[config.mk]
export PLATFORM = asap7
export DESIGN_NAME = bus_target_mux
export DESIGN_NICKNAME = d
export VERILOG_FILES = /design/src/rtl/bus_target_mux_pkg.sv /design/src/rtl/bus_target_mux_timer.sv /design/src/rtl/bus_target_mux.sv
export SDC_FILE = /design/constraint.sdc
export NUM_CORES = 1
export LEC_CHECK = 0
export BUFFER_PORTS_ARGS = -buffer_cell BUFx4_ASAP7_75t_R
export CORE_AREA = 0.5 0.5 11.3 11.5
export CORNER = BC
export CTS_CLUSTER_DIAMETER = 5
export DETAILED_ROUTE_END_ITERATION = 8
export DIE_AREA = 0 0 11.8 12
export PLACE_DENSITY = 0.79
export SLEW_MARGIN = 40
export SYNTH_ARGS = -nofsm -noshare
export SYNTH_HDL_FRONTEND = slang
export SYNTH_HIERARCHICAL = 1
export SYNTH_MINIMUM_KEEP_SIZE = 0
export SYNTH_SLANG_ARGS = --single-unit
[constraint.sdc]
# times in ps, capacitances in fF
create_clock -name clk -period 290 [get_ports clk]
set_clock_uncertainty 5 [all_clocks]
set_input_delay 29 -clock clk [delete_from_list [all_inputs] [get_ports clk]]
set_output_delay 29 -clock clk [all_outputs]
set_load 10 [all_outputs]
[src/rtl/bus_target_mux_pkg.sv]
// Shared types and helpers for the master-to-N-target request router.
package bus_target_mux_pkg;

  typedef enum logic [1:0] {
    IDLE  = 2'd0,
    BUSY  = 2'd1,
    ABORT = 2'd2
  } state_t;

  localparam int NARROW_W = 8;

  // Number of low data bits a target lane carries; narrow targets only see a byte.
  function automatic int lane_width(input logic narrow, input int data_w);
    return narrow ? NARROW_W : data_w;
  endfunction

endpackage

[src/rtl/bus_target_mux_timer.sv]
// Stall-duration counter for a locked transaction; saturates at TIMEOUT and never wraps.
module bus_target_mux_timer #(
  parameter int TIMEOUT = 255
) (
  input  logic clk,
  input  logic rst_n,
  input  logic clear,
  input  logic start,
  input  logic inc,
  output logic expired
);

  localparam int CNT_W = (TIMEOUT < 1) ? 1 : $clog2(TIMEOUT + 1);

  logic [CNT_W-1:0] cnt;

  always_ff @(posedge clk or negedge rst_n) begin
    if (!rst_n) begin
      cnt <= '0;
    end else if (clear) begin
      cnt <= '0;
    end else if (start) begin
      cnt <= CNT_W'(1);
    end else if (inc && !expired) begin
      cnt <= cnt + CNT_W'(1);
    end
  end

  assign expired = (cnt == CNT_W'(TIMEOUT));

endmodule

[src/rtl/bus_target_mux.sv]
// Routes one master's strobes/data to one of NUM_TGT targets, locking the target
// while it stalls and aborting with an error after TIMEOUT stalled cycles.
module bus_target_mux
  import bus_target_mux_pkg::*;
#(
  parameter int                   NUM_TGT     = 4,
  parameter int                   DATA_W      = 32,
  parameter int                   SEL_W       = $clog2(NUM_TGT),
  parameter logic [NUM_TGT-1:0]   NARROW_MASK = NUM_TGT'(1),
  parameter int                   TIMEOUT     = 255
) (
  input  logic                      clk,
  input  logic                      rst_n,
  input  logic [SEL_W-1:0]          m_sel,
  input  logic [DATA_W-1:0]         m_wdata,
  input  logic                      m_write,
  input  logic                      m_read,
  output logic [DATA_W-1:0]         m_rdata,
  output logic                      m_stall,
  output logic                      m_err,
  output logic [NUM_TGT*DATA_W-1:0] t_wdata,
  output logic [NUM_TGT-1:0]        t_write,
  output logic [NUM_TGT-1:0]        t_read,
  input  logic [NUM_TGT*DATA_W-1:0] t_rdata,
  input  logic [NUM_TGT-1:0]        t_stall
);

  state_t            state;
  logic [SEL_W-1:0]  lock_idx;
  logic [SEL_W-1:0]  act;
  logic              req;
  logic              rd;
  logic              sel_ok;
  logic              active;
  logic              stall_act;
  logic              expired;
  logic              tmr_start;
  logic              tmr_inc;
  logic              tmr_clear;
  logic [NUM_TGT-1:0] hit;
  logic [DATA_W-1:0]  rdata_lane [NUM_TGT];
  logic [DATA_W-1:0]  rdata_mux;

  assign req    = m_write | m_read;
  // A simultaneous read and write is illegal; the write is honoured.
  assign rd     = m_read & ~m_write;
  assign sel_ok = int'(m_sel) < NUM_TGT;
  assign act    = (state == BUSY) ? lock_idx : m_sel;
  // Outputs are gated by rst_n so they drop the instant reset asserts.
  assign active = rst_n && ((state == BUSY) || ((state == IDLE) && sel_ok));

  generate
    for (genvar gi = 0; gi < NUM_TGT; gi++) begin : g_lane
      localparam logic [DATA_W-1:0] LANE =
        {DATA_W{1'b1}} >> (DATA_W - lane_width(NARROW_MASK[gi], DATA_W));

      assign hit[gi]     = active && (act == SEL_W'(gi));
      assign t_write[gi] = hit[gi] & m_write;
      assign t_read[gi]  = hit[gi] & rd;
      assign t_wdata[gi*DATA_W +: DATA_W] = hit[gi] ? (m_wdata & LANE) : '0;
      assign rdata_lane[gi] = hit[gi] ? (t_rdata[gi*DATA_W +: DATA_W] & LANE) : '0;
    end
  endgenerate

  always_comb begin
    rdata_mux = '0;
    for (int i = 0; i < NUM_TGT; i++) begin
      rdata_mux = rdata_mux | rdata_lane[i];
    end
  end

  assign stall_act = |(hit & t_stall);
  assign m_rdata   = req ? rdata_mux : '0;
  assign m_stall   = req & stall_act;
  assign m_err     = rst_n && ((state == ABORT) || ((state == IDLE) && req && !sel_ok));

  assign tmr_start = (state == IDLE) && req && sel_ok && stall_act;
  assign tmr_inc   = (state == BUSY) && req && stall_act;
  assign tmr_clear = (state == ABORT) || ((state == BUSY) && !(req && stall_act));

  bus_target_mux_timer #(
    .TIMEOUT (TIMEOUT)
  ) u_timer (
    .clk     (clk),
    .rst_n   (rst_n),
    .clear   (tmr_clear),
    .start   (tmr_start),
    .inc     (tmr_inc),
    .expired (expired)
  );

  always_ff @(posedge clk or negedge rst_n) begin
    if (!rst_n) begin
      state    <= IDLE;
      lock_idx <= '0;
    end else begin
      case (state)
        IDLE: begin
          if (req && sel_ok && stall_act) begin
            state    <= BUSY;
            lock_idx <= m_sel;
          end
        end
        BUSY: begin
          if (!req || !stall_act) begin
            state <= IDLE;
          end else if (expired) begin
            state <= ABORT;
          end
        end
        ABORT:   state <= IDLE;
        default: state <= IDLE;
      endcase
    end
  end

endmodule

==> results of run 1 <==
[cell usage in the layout (no fill, tap or decap), drive strengths merged]
| master | count |
|---|---|
| XOR2 | 1 |
| OA21 | 27 |
| XNOR2 | 1 |
| AO22 | 48 |
| NOR2 | 3 |
| AO21 | 5 |
| BUF | 336 |
| OR2 | 2 |
| AND3 | 119 |
| NOR3 | 1 |
| OR4 | 6 |
| TIEHI | 12 |
| OAI21 | 2 |
| OR3 | 3 |
| AOI21 | 3 |
| OA211 | 6 |
| DFFASRHQN | 12 |
| AND2 | 64 |
| OR5 | 2 |
| NAND2 | 5 |
| TIELO | 24 |
| AND4 | 5 |
| INV | 15 |
| AO32 | 1 |
[worst register-to-register path, stage by stage, from the launching register on]
cell and delay, ps:
DFFASRHQNx1 51, BUFx3 21, NAND2x1 13, AND4x2 37
AND2x2 17, AO32x1 20, AND2x2 17, INVx1 17
OR3x1 29, XOR2x2 26, AND2x2 14
[final cells by class]
cell class                 count  area (um2)  area share [%]
multi-input combinational    304        30.8            40.3
clock buffer                   4       0.481           0.630
tap                           80        2.33            3.06
tie                           36        1.57            2.06
sequential                    12        4.55            5.96
inverter                      15       0.714           0.936
timing repair buffer         332        35.9            47.0
[power breakdown]
group          switching (W)  internal, W
Combinational       0.000422     0.000330
Sequential         0.0000106    0.0000563
Clock              0.0000232    0.0000401
Total               0.000456     0.000426
[worst min-delay path by stage]
stage | slack [ps] | depth (start not counted) | endpoint
floorplan | 7 | 0 | lock_idx[0]$_DFFE_PN0P_
global placement | 34 | 1 | lock_idx[0]$_DFFE_PN0P_
detailed placement | 34 | 1 | lock_idx[0]$_DFFE_PN0P_
CTS | 11 | 3 | lock_idx[1]$_DFFE_PN0P_
global route | 12 | 3 | u_timer/cnt[0]$_DFFE_PN0P_
finish | 13 | 3 | lock_idx[1]$_DFFE_PN0P_
[per-stage QoR]
step / TNS [ps] / total power (W) / area [um2]
final: 0 / 0.000882 / 76.3
after detailed placement: 0 / 0.000737 / 70.5
after floorplan: 0 / 0.000556 / 42.1
after CTS: -5.00 / 0.000810 / 71.9
after global routing: -12.0 / 0.000904 / 76.3
after global placement: 0 / 0.000733 / 70.5
[kinds of logic after synthesis]
family | Yosys count | synth area share, %
buf+inv | 84 | 15.0
other cells | 3 | 0.322
compound gates | 92 | 26.8
xor+xnor | 2 | 0.788
flops | 12 | 11.2
simple gates | 210 | 45.9
[what timing repair did]
| item | 4_1_cts | 5_1_grt |
|---|---|---|
| pin swaps | 0 | 4 |
| setup buffers | 3 | 10 |
| setup endpoints to repair | 97 | 91 |
| gates cloned | 1 | 9 |
| endpoints found under the hold margin | 12 | 0 |
| resized for setup | 6 | 88 |
| hold buffers | 3 | 0 |
[flip-flops by register name (all words and copies together) (netlist names)]
register / flops
state: 2
lock_idx: 2
u_timer/cnt: 8
[layer usage]
metal  wire length, um  global-route usage, %  up-vias
M1                   -                      -     1984
M2                 557                   28.4     2583
M3                 768                   24.1      537
M4                 249                   4.27      191
M5                 144                   5.91        4
M6                   0                      0        0
M7                   0                      0        -
==> results by group, run 1 <==
Timing
  • Worst-Margin Slew: ~61 ps
  • Max frequency: between 3 and 4 GHz
  • Minimum clock period after layout: ~290 ps
  • Final setup violation count: 0
  • Period utilization: 98.8%
  • Final hold slack: 12.9 ps
  • RSZ-0062 raised after global routing: yes
  • Final hold violation count: 0
  • Final Max Tran Viols: 0
  • Slew HR: 80.9%
  • Final WS setup: 3.51 ps

Yosys
  • Area leader, netlist: AND3x1
  • Synth top area share: 25.6%
  • Post-Synthesis Cells: 403
  • Commonest cells post-synth: 119 x AND3x1, 64 x AND2x2, 63 x BUFx2, 48 x AO22x1, 27 x OA21x2
  • Flip-flop and latch count after synthesis: 12
  • Cell with the most instances after synthesis: AND3x1
  • Synth warnings: 33
  • Synth top area cells: AND3x1 26%, AO22x1 15%, AND2x2 14%
  • Syn Area/Cell: 0.101 um2
  • Prevailing post-synth register cell: DFFASRHQNx1
  • Register area share after synthesis: between 10 and 15%
  • Post-synthesis cell type count: 31
  • Mapped Area: between 40 and 50 um2
  • Post-synth ARST share: 100%

Routing
  • Via Count: about 5300
  • DR DRC count: 0
  • DR WL/cell: ~2.2 um
  • Total wire length: 1720 um
  • Vias per cell: 6.77
  • DRT iter0 DRCs: 124
  • First-pass iteration count of the detailed router: 3
  • Routed Antenna Nets: 0

Clock network
  • Clock transition at the registers of the reported paths: 13 ps
  • Clock Latency Late Sink: about 37 ps
  • Total CTS buffers: 3
  • CTS Root Cell: BUFx4
  • Maximum buffer depth of the clock tree: 2
  • H-tree depth: 1
  • CTS tree: built
  • Clk sink count: 12

Place
  • Pre-CTS WS: 16.1 ps
  • Placed insts: 753
  • Gpl congestion: ~0.55
  • DP Wirelength: 1250 um
  • Port Buffers: 291

Critical path
  • Worst R2R Path Depth: 10
  • Crit-path cells: BUFx3 > NAND2x1 > AND4x2 > BUFx4 > AND3x1 > BUFx4
  • Worst Setup End Kind: output pin
  • Worst path max stage delay: 51 ps
  • CP max stage cell: DFFASRHQNx1
  • Levels on crit path: 6
  • Setup crit end: t_wdata[40]
  • Reg-to-reg critical path startpoint: state[0]$_DFFE_PN0P_
  • CP top delay family: buffers and inverters
  • Worst path required time: 256 ps
  • Most frequent CP cell: BUFx4
  • Crit start category: flop
  • FF-to-FF End: u_timer/cnt[5]$_DFFE_PN0P_
  • R2R setup slack: about 11 ps
  • Crit path launch: state[0]$_DFFE_PN0P_
  • Critical path fanouts, max: 31
  • WS Path Type: reg2out
  • Buffers & Inverters on Critical Path: 3
  • Worst EP arrival: 252 ps

Worst hold path
  • Hold Path Class: in2async

Global routing
  • Vias in the first global route: about 4800
  • Gr usage total: 12.8%
  • First-pass GRT wire length: ~2400 um
  • Largest net degree at the start of global routing: 55
  • Total gr overflow: 0

Layout
  • FILL cells: 639
  • Final Net Count: 874
  • Antenna diodes: 0
  • Share of cells above drive strength 1: 63.7%
  • Area Growth Syn to Fin: 87.5%
  • Util after Layout: 65.8%
  • Non-filler cells, final: 783

Power
  • Max VDD drop: 0.00599 V
  • Power Density: 11600 nW/um2
  • Static leakage power: 55.9 nW

Floorplanning
  • # rows: 40
  • Die area: 142 um2
  • Die height: 12 um
  • Initial core utilization: between 30% and 40%
  • I/O pin cnt: 340
  • CORE AREA: 116 um2
  • Die width: 11.8 um

Run
  • Max capacitance violation total: 0

Status
  • Status: complete, no violations
Power figures use the tool's default switching activity.
==> inputs of run 2 (changes only) <==
--- a/config.mk
+++ b/config.mk
@@ -6,12 +6,13 @@
 export NUM_CORES = 1
 export LEC_CHECK = 0
 export BUFFER_PORTS_ARGS = -buffer_cell BUFx4_ASAP7_75t_R
-export CORE_AREA = 0.5 0.5 11.3 11.5
+export CORE_ASPECT_RATIO = 1.4
+export CORE_MARGIN = 0.5
+export CORE_UTILIZATION = 38
 export CORNER = BC
 export CTS_CLUSTER_DIAMETER = 5
 export DETAILED_ROUTE_END_ITERATION = 8
-export DIE_AREA = 0 0 11.8 12
-export PLACE_DENSITY = 0.79
+export PLACE_DENSITY = 0.85
 export SLEW_MARGIN = 40
 export SYNTH_ARGS = -nofsm -noshare
 export SYNTH_HDL_FRONTEND = slang
==> results by group, run 2 (synthesized netlist as in run 1, its figures left out) <==
Status
  • Status: finished with violations
  • Failing checks: setup timing

Routing
  • First-pass iteration count of the detailed router: 4 (+1)
  • Vias per cell: 6.83 (+0.89%)
  • DRT iter0 DRCs: 203 (+64%)
  • Routed Antenna Nets: 0 (unchanged)
  • DR DRC count: 0 (unchanged)
  • DR WL/cell: 2.24 um (+1.8%)
  • Via Count: 5421 (+2.3%)
  • Total wire length: 1780 um (+3.3%)

Clock network
  • Clock Latency Late Sink: 36 ps (about the same)
  • CTS Root Cell: BUFx4
  • H-tree depth: 1 (unchanged)
  • Clock transition at the registers of the reported paths: 13 ps (about the same)
  • Total CTS buffers: 3 (unchanged)
  • CTS tree: built
  • Clk sink count: 12 (unchanged)
  • Maximum buffer depth of the clock tree: 2 (unchanged)

Critical path
  • Critical path fanouts, max: 8 (-74%)
  • Worst EP arrival: 256 ps (+4 ps)
  • WS Path Type: reg2out
  • Worst Setup End Kind: output pin
  • Reg-to-reg critical path startpoint: state[0]$_DFFE_PN0P_
  • R2R setup slack: 8 ps (-3 ps)
  • Crit start category: flop
  • FF-to-FF End: u_timer/cnt[5]$_DFFE_PN0P_
  • Crit path launch: state[0]$_DFFE_PN0P_
  • Worst R2R Path Depth: 10 (unchanged)
  • Worst path required time: 256 ps (about the same)

Layout
  • Commonest non-fill, non-tap cell in the layout: BUFx4
  • Final Net Count: 875 (+0.11%)
  • Most frequent cells in the layout: 262 x BUFx4, 119 x AND3x1, 59 x AND2x2, 36 x AO22x1
  • Antenna diodes: 0 (unchanged)
  • Largest Register: u_timer/cnt
  • Biggest regs: u_timer/cnt: 8 flops, lock_idx: 2 flops, state: 2 flops
  • Util after Layout: 72.0% (+6.2 points)
  • Area Growth Syn to Fin: 86.8%
  • Largest register FFs: 8 (unchanged)
  • Share of cells above drive strength 1: 65.1% (+1.3 points)

Floorplanning
  • Die height: 13.2 um (+10%)
  • I/O pin cnt: 340 (unchanged)
  • Die width: 9.75 um (-17%)
  • # rows: 45 (+13%)
  • Die area: 129 um2 (-8.9%)
  • Initial core utilization: 38.5% (+3.5 points)
  • CORE AREA: 106 um2 (-9.0%)

Timing
  • Period utilization: 100% (+1.2 points)
  • Slew HR: 77.7% (-3.2 points)
  • Minimum clock period after layout: 290 ps (+3.61 ps)
  • Final Max Tran Viols: 0 (unchanged)
  • Max frequency: 3.45 GHz (-1.2%)
  • Final WS setup: -0.101 ps (-3.61 ps)
  • Final setup violation count: 1 (+1)
  • Final hold violation count: 0 (unchanged)
  • RSZ-0062 raised after global routing: yes
  • Worst-Margin Slew: 71.4 ps (+10.2 ps)
  • Final TNS setup: -0.101 ps (-0.101 ps)

Place
  • Port Buffers: 291 (unchanged)
  • DP Wirelength: 1330 um (+6.4%)
  • Gpl congestion: 0.615 (+12%)

Global routing
  • First-pass GRT wire length: 2510 um (+5.3%)
  • Vias in the first global route: 4846 (+2.0%)
  • Gr usage total: 14.9% (+2.2 points)
  • Largest net degree at the start of global routing: 64 (+16%)
  • Total gr overflow: 0 (unchanged)

Power
  • Max VDD drop: 0.00292 V (-51%)
  • Part of the power in combinational logic: 85.4% (+0.2 points)
  • Sequential power share: 7.5% (about the same)
  • Int Pwr: 0.000430 W (+0.88%)
  • Sw frac: 51.5% (-0.24 points)
  • Psw: 0.000456 W (about the same)
  • Static leakage power: 54.7 nW (-2.2%)
  • Power Density: 11700 nW/um2 (+0.77%)
  • Clock power share: 7.0% (-0.2 points)

Worst hold path
  • Hold Path Class: in2async

Run
  • Max capacitance violation total: 0 (unchanged)
==> run 2: cell count changes in the layout (fill, tap and decap cells not counted), sizes merged <==
cell	previous run	this run
BUF	336	337
==> run 2: final cells by class <==
class                      instances  area [um2]
timing repair buffer             333        35.6
multi-input combinational        304        30.4
fill                             585        29.6
sequential                        12        4.55
tap                               90        2.62
tie                               36        1.57
inverter                          15       0.729
clock buffer                       4       0.481
==> run 2: how the worst max path moves through the flow <==
stage	end	cells after the start
after detailed placement	u_timer/cnt[5]$_DFFE_PN0P_	9
after floorplan	u_timer/cnt[5]$_DFFE_PN0P_	10
after global routing	m_rdata[1]	8
final	m_rdata[1]	8
after global placement	u_timer/cnt[5]$_DFFE_PN0P_	9
after CTS	m_rdata[1]	8
==> run 2: timing repair <==
item,CTS,global route
pin swaps,0,7
gates cloned,2,7
hold buffers,1,0
endpoints found under the hold margin,12,0
endpoints found under the setup margin,71,59
setup buffers,3,14
resized for setup,11,78
==> run 2: power by group through the flow <==
stage	sequential (W)	combinational (W)	clock (W)
2_1_floorplan	0.0000665	0.000490	0
3_3_place_gp	0.0000677	0.000666	0
3_5_place_dp	0.0000681	0.000671	0
4_1_cts	0.0000666	0.000687	0.0000622
5_1_grt	0.0000672	0.000772	0.0000644
6_report	0.0000668	0.000757	0.0000623
==> run 2: per-stage QoR <==
stage	power, W	hold WS, ps	cells	cell area (um2)	setup WS (ps)
after global placement	0.000734	33.8	763	70.8	18.1
after global routing	0.000904	2.17	794	76.0	-5.48
after floorplan	0.000556	7.10	436	42.1	15.6
after detailed placement	0.000739	33.9	763	70.8	13.8
after CTS	0.000816	0.841	773	72.2	0.0148
final	0.000886	1.48	794	76.0	-0.101
==> run 2: metal layers <==
| metal | vias to the layer above | wire [um] | GRT usage [%] |
|---|---|---|---|
| M7 | - | 0 | 0 |
| M6 | 0 | 0 | 0 |
| M5 | 0 | 116 | 5.76 |
| M4 | 171 | 313 | 8.25 |
| M3 | 583 | 808 | 27.5 |
| M2 | 2681 | 536 | 31.7 |
| M1 | 1986 | - | - |
==> run 2: critical path, stage by stage, from the launching register on <==
cell and delay (ps):
DFFASRHQNx1 56, BUFx3 22, OA21x2 19, AO21x2 32
BUFx6f 20, AND2x2 15, OA21x2 17, OA21x2 18
BUFx6f 16
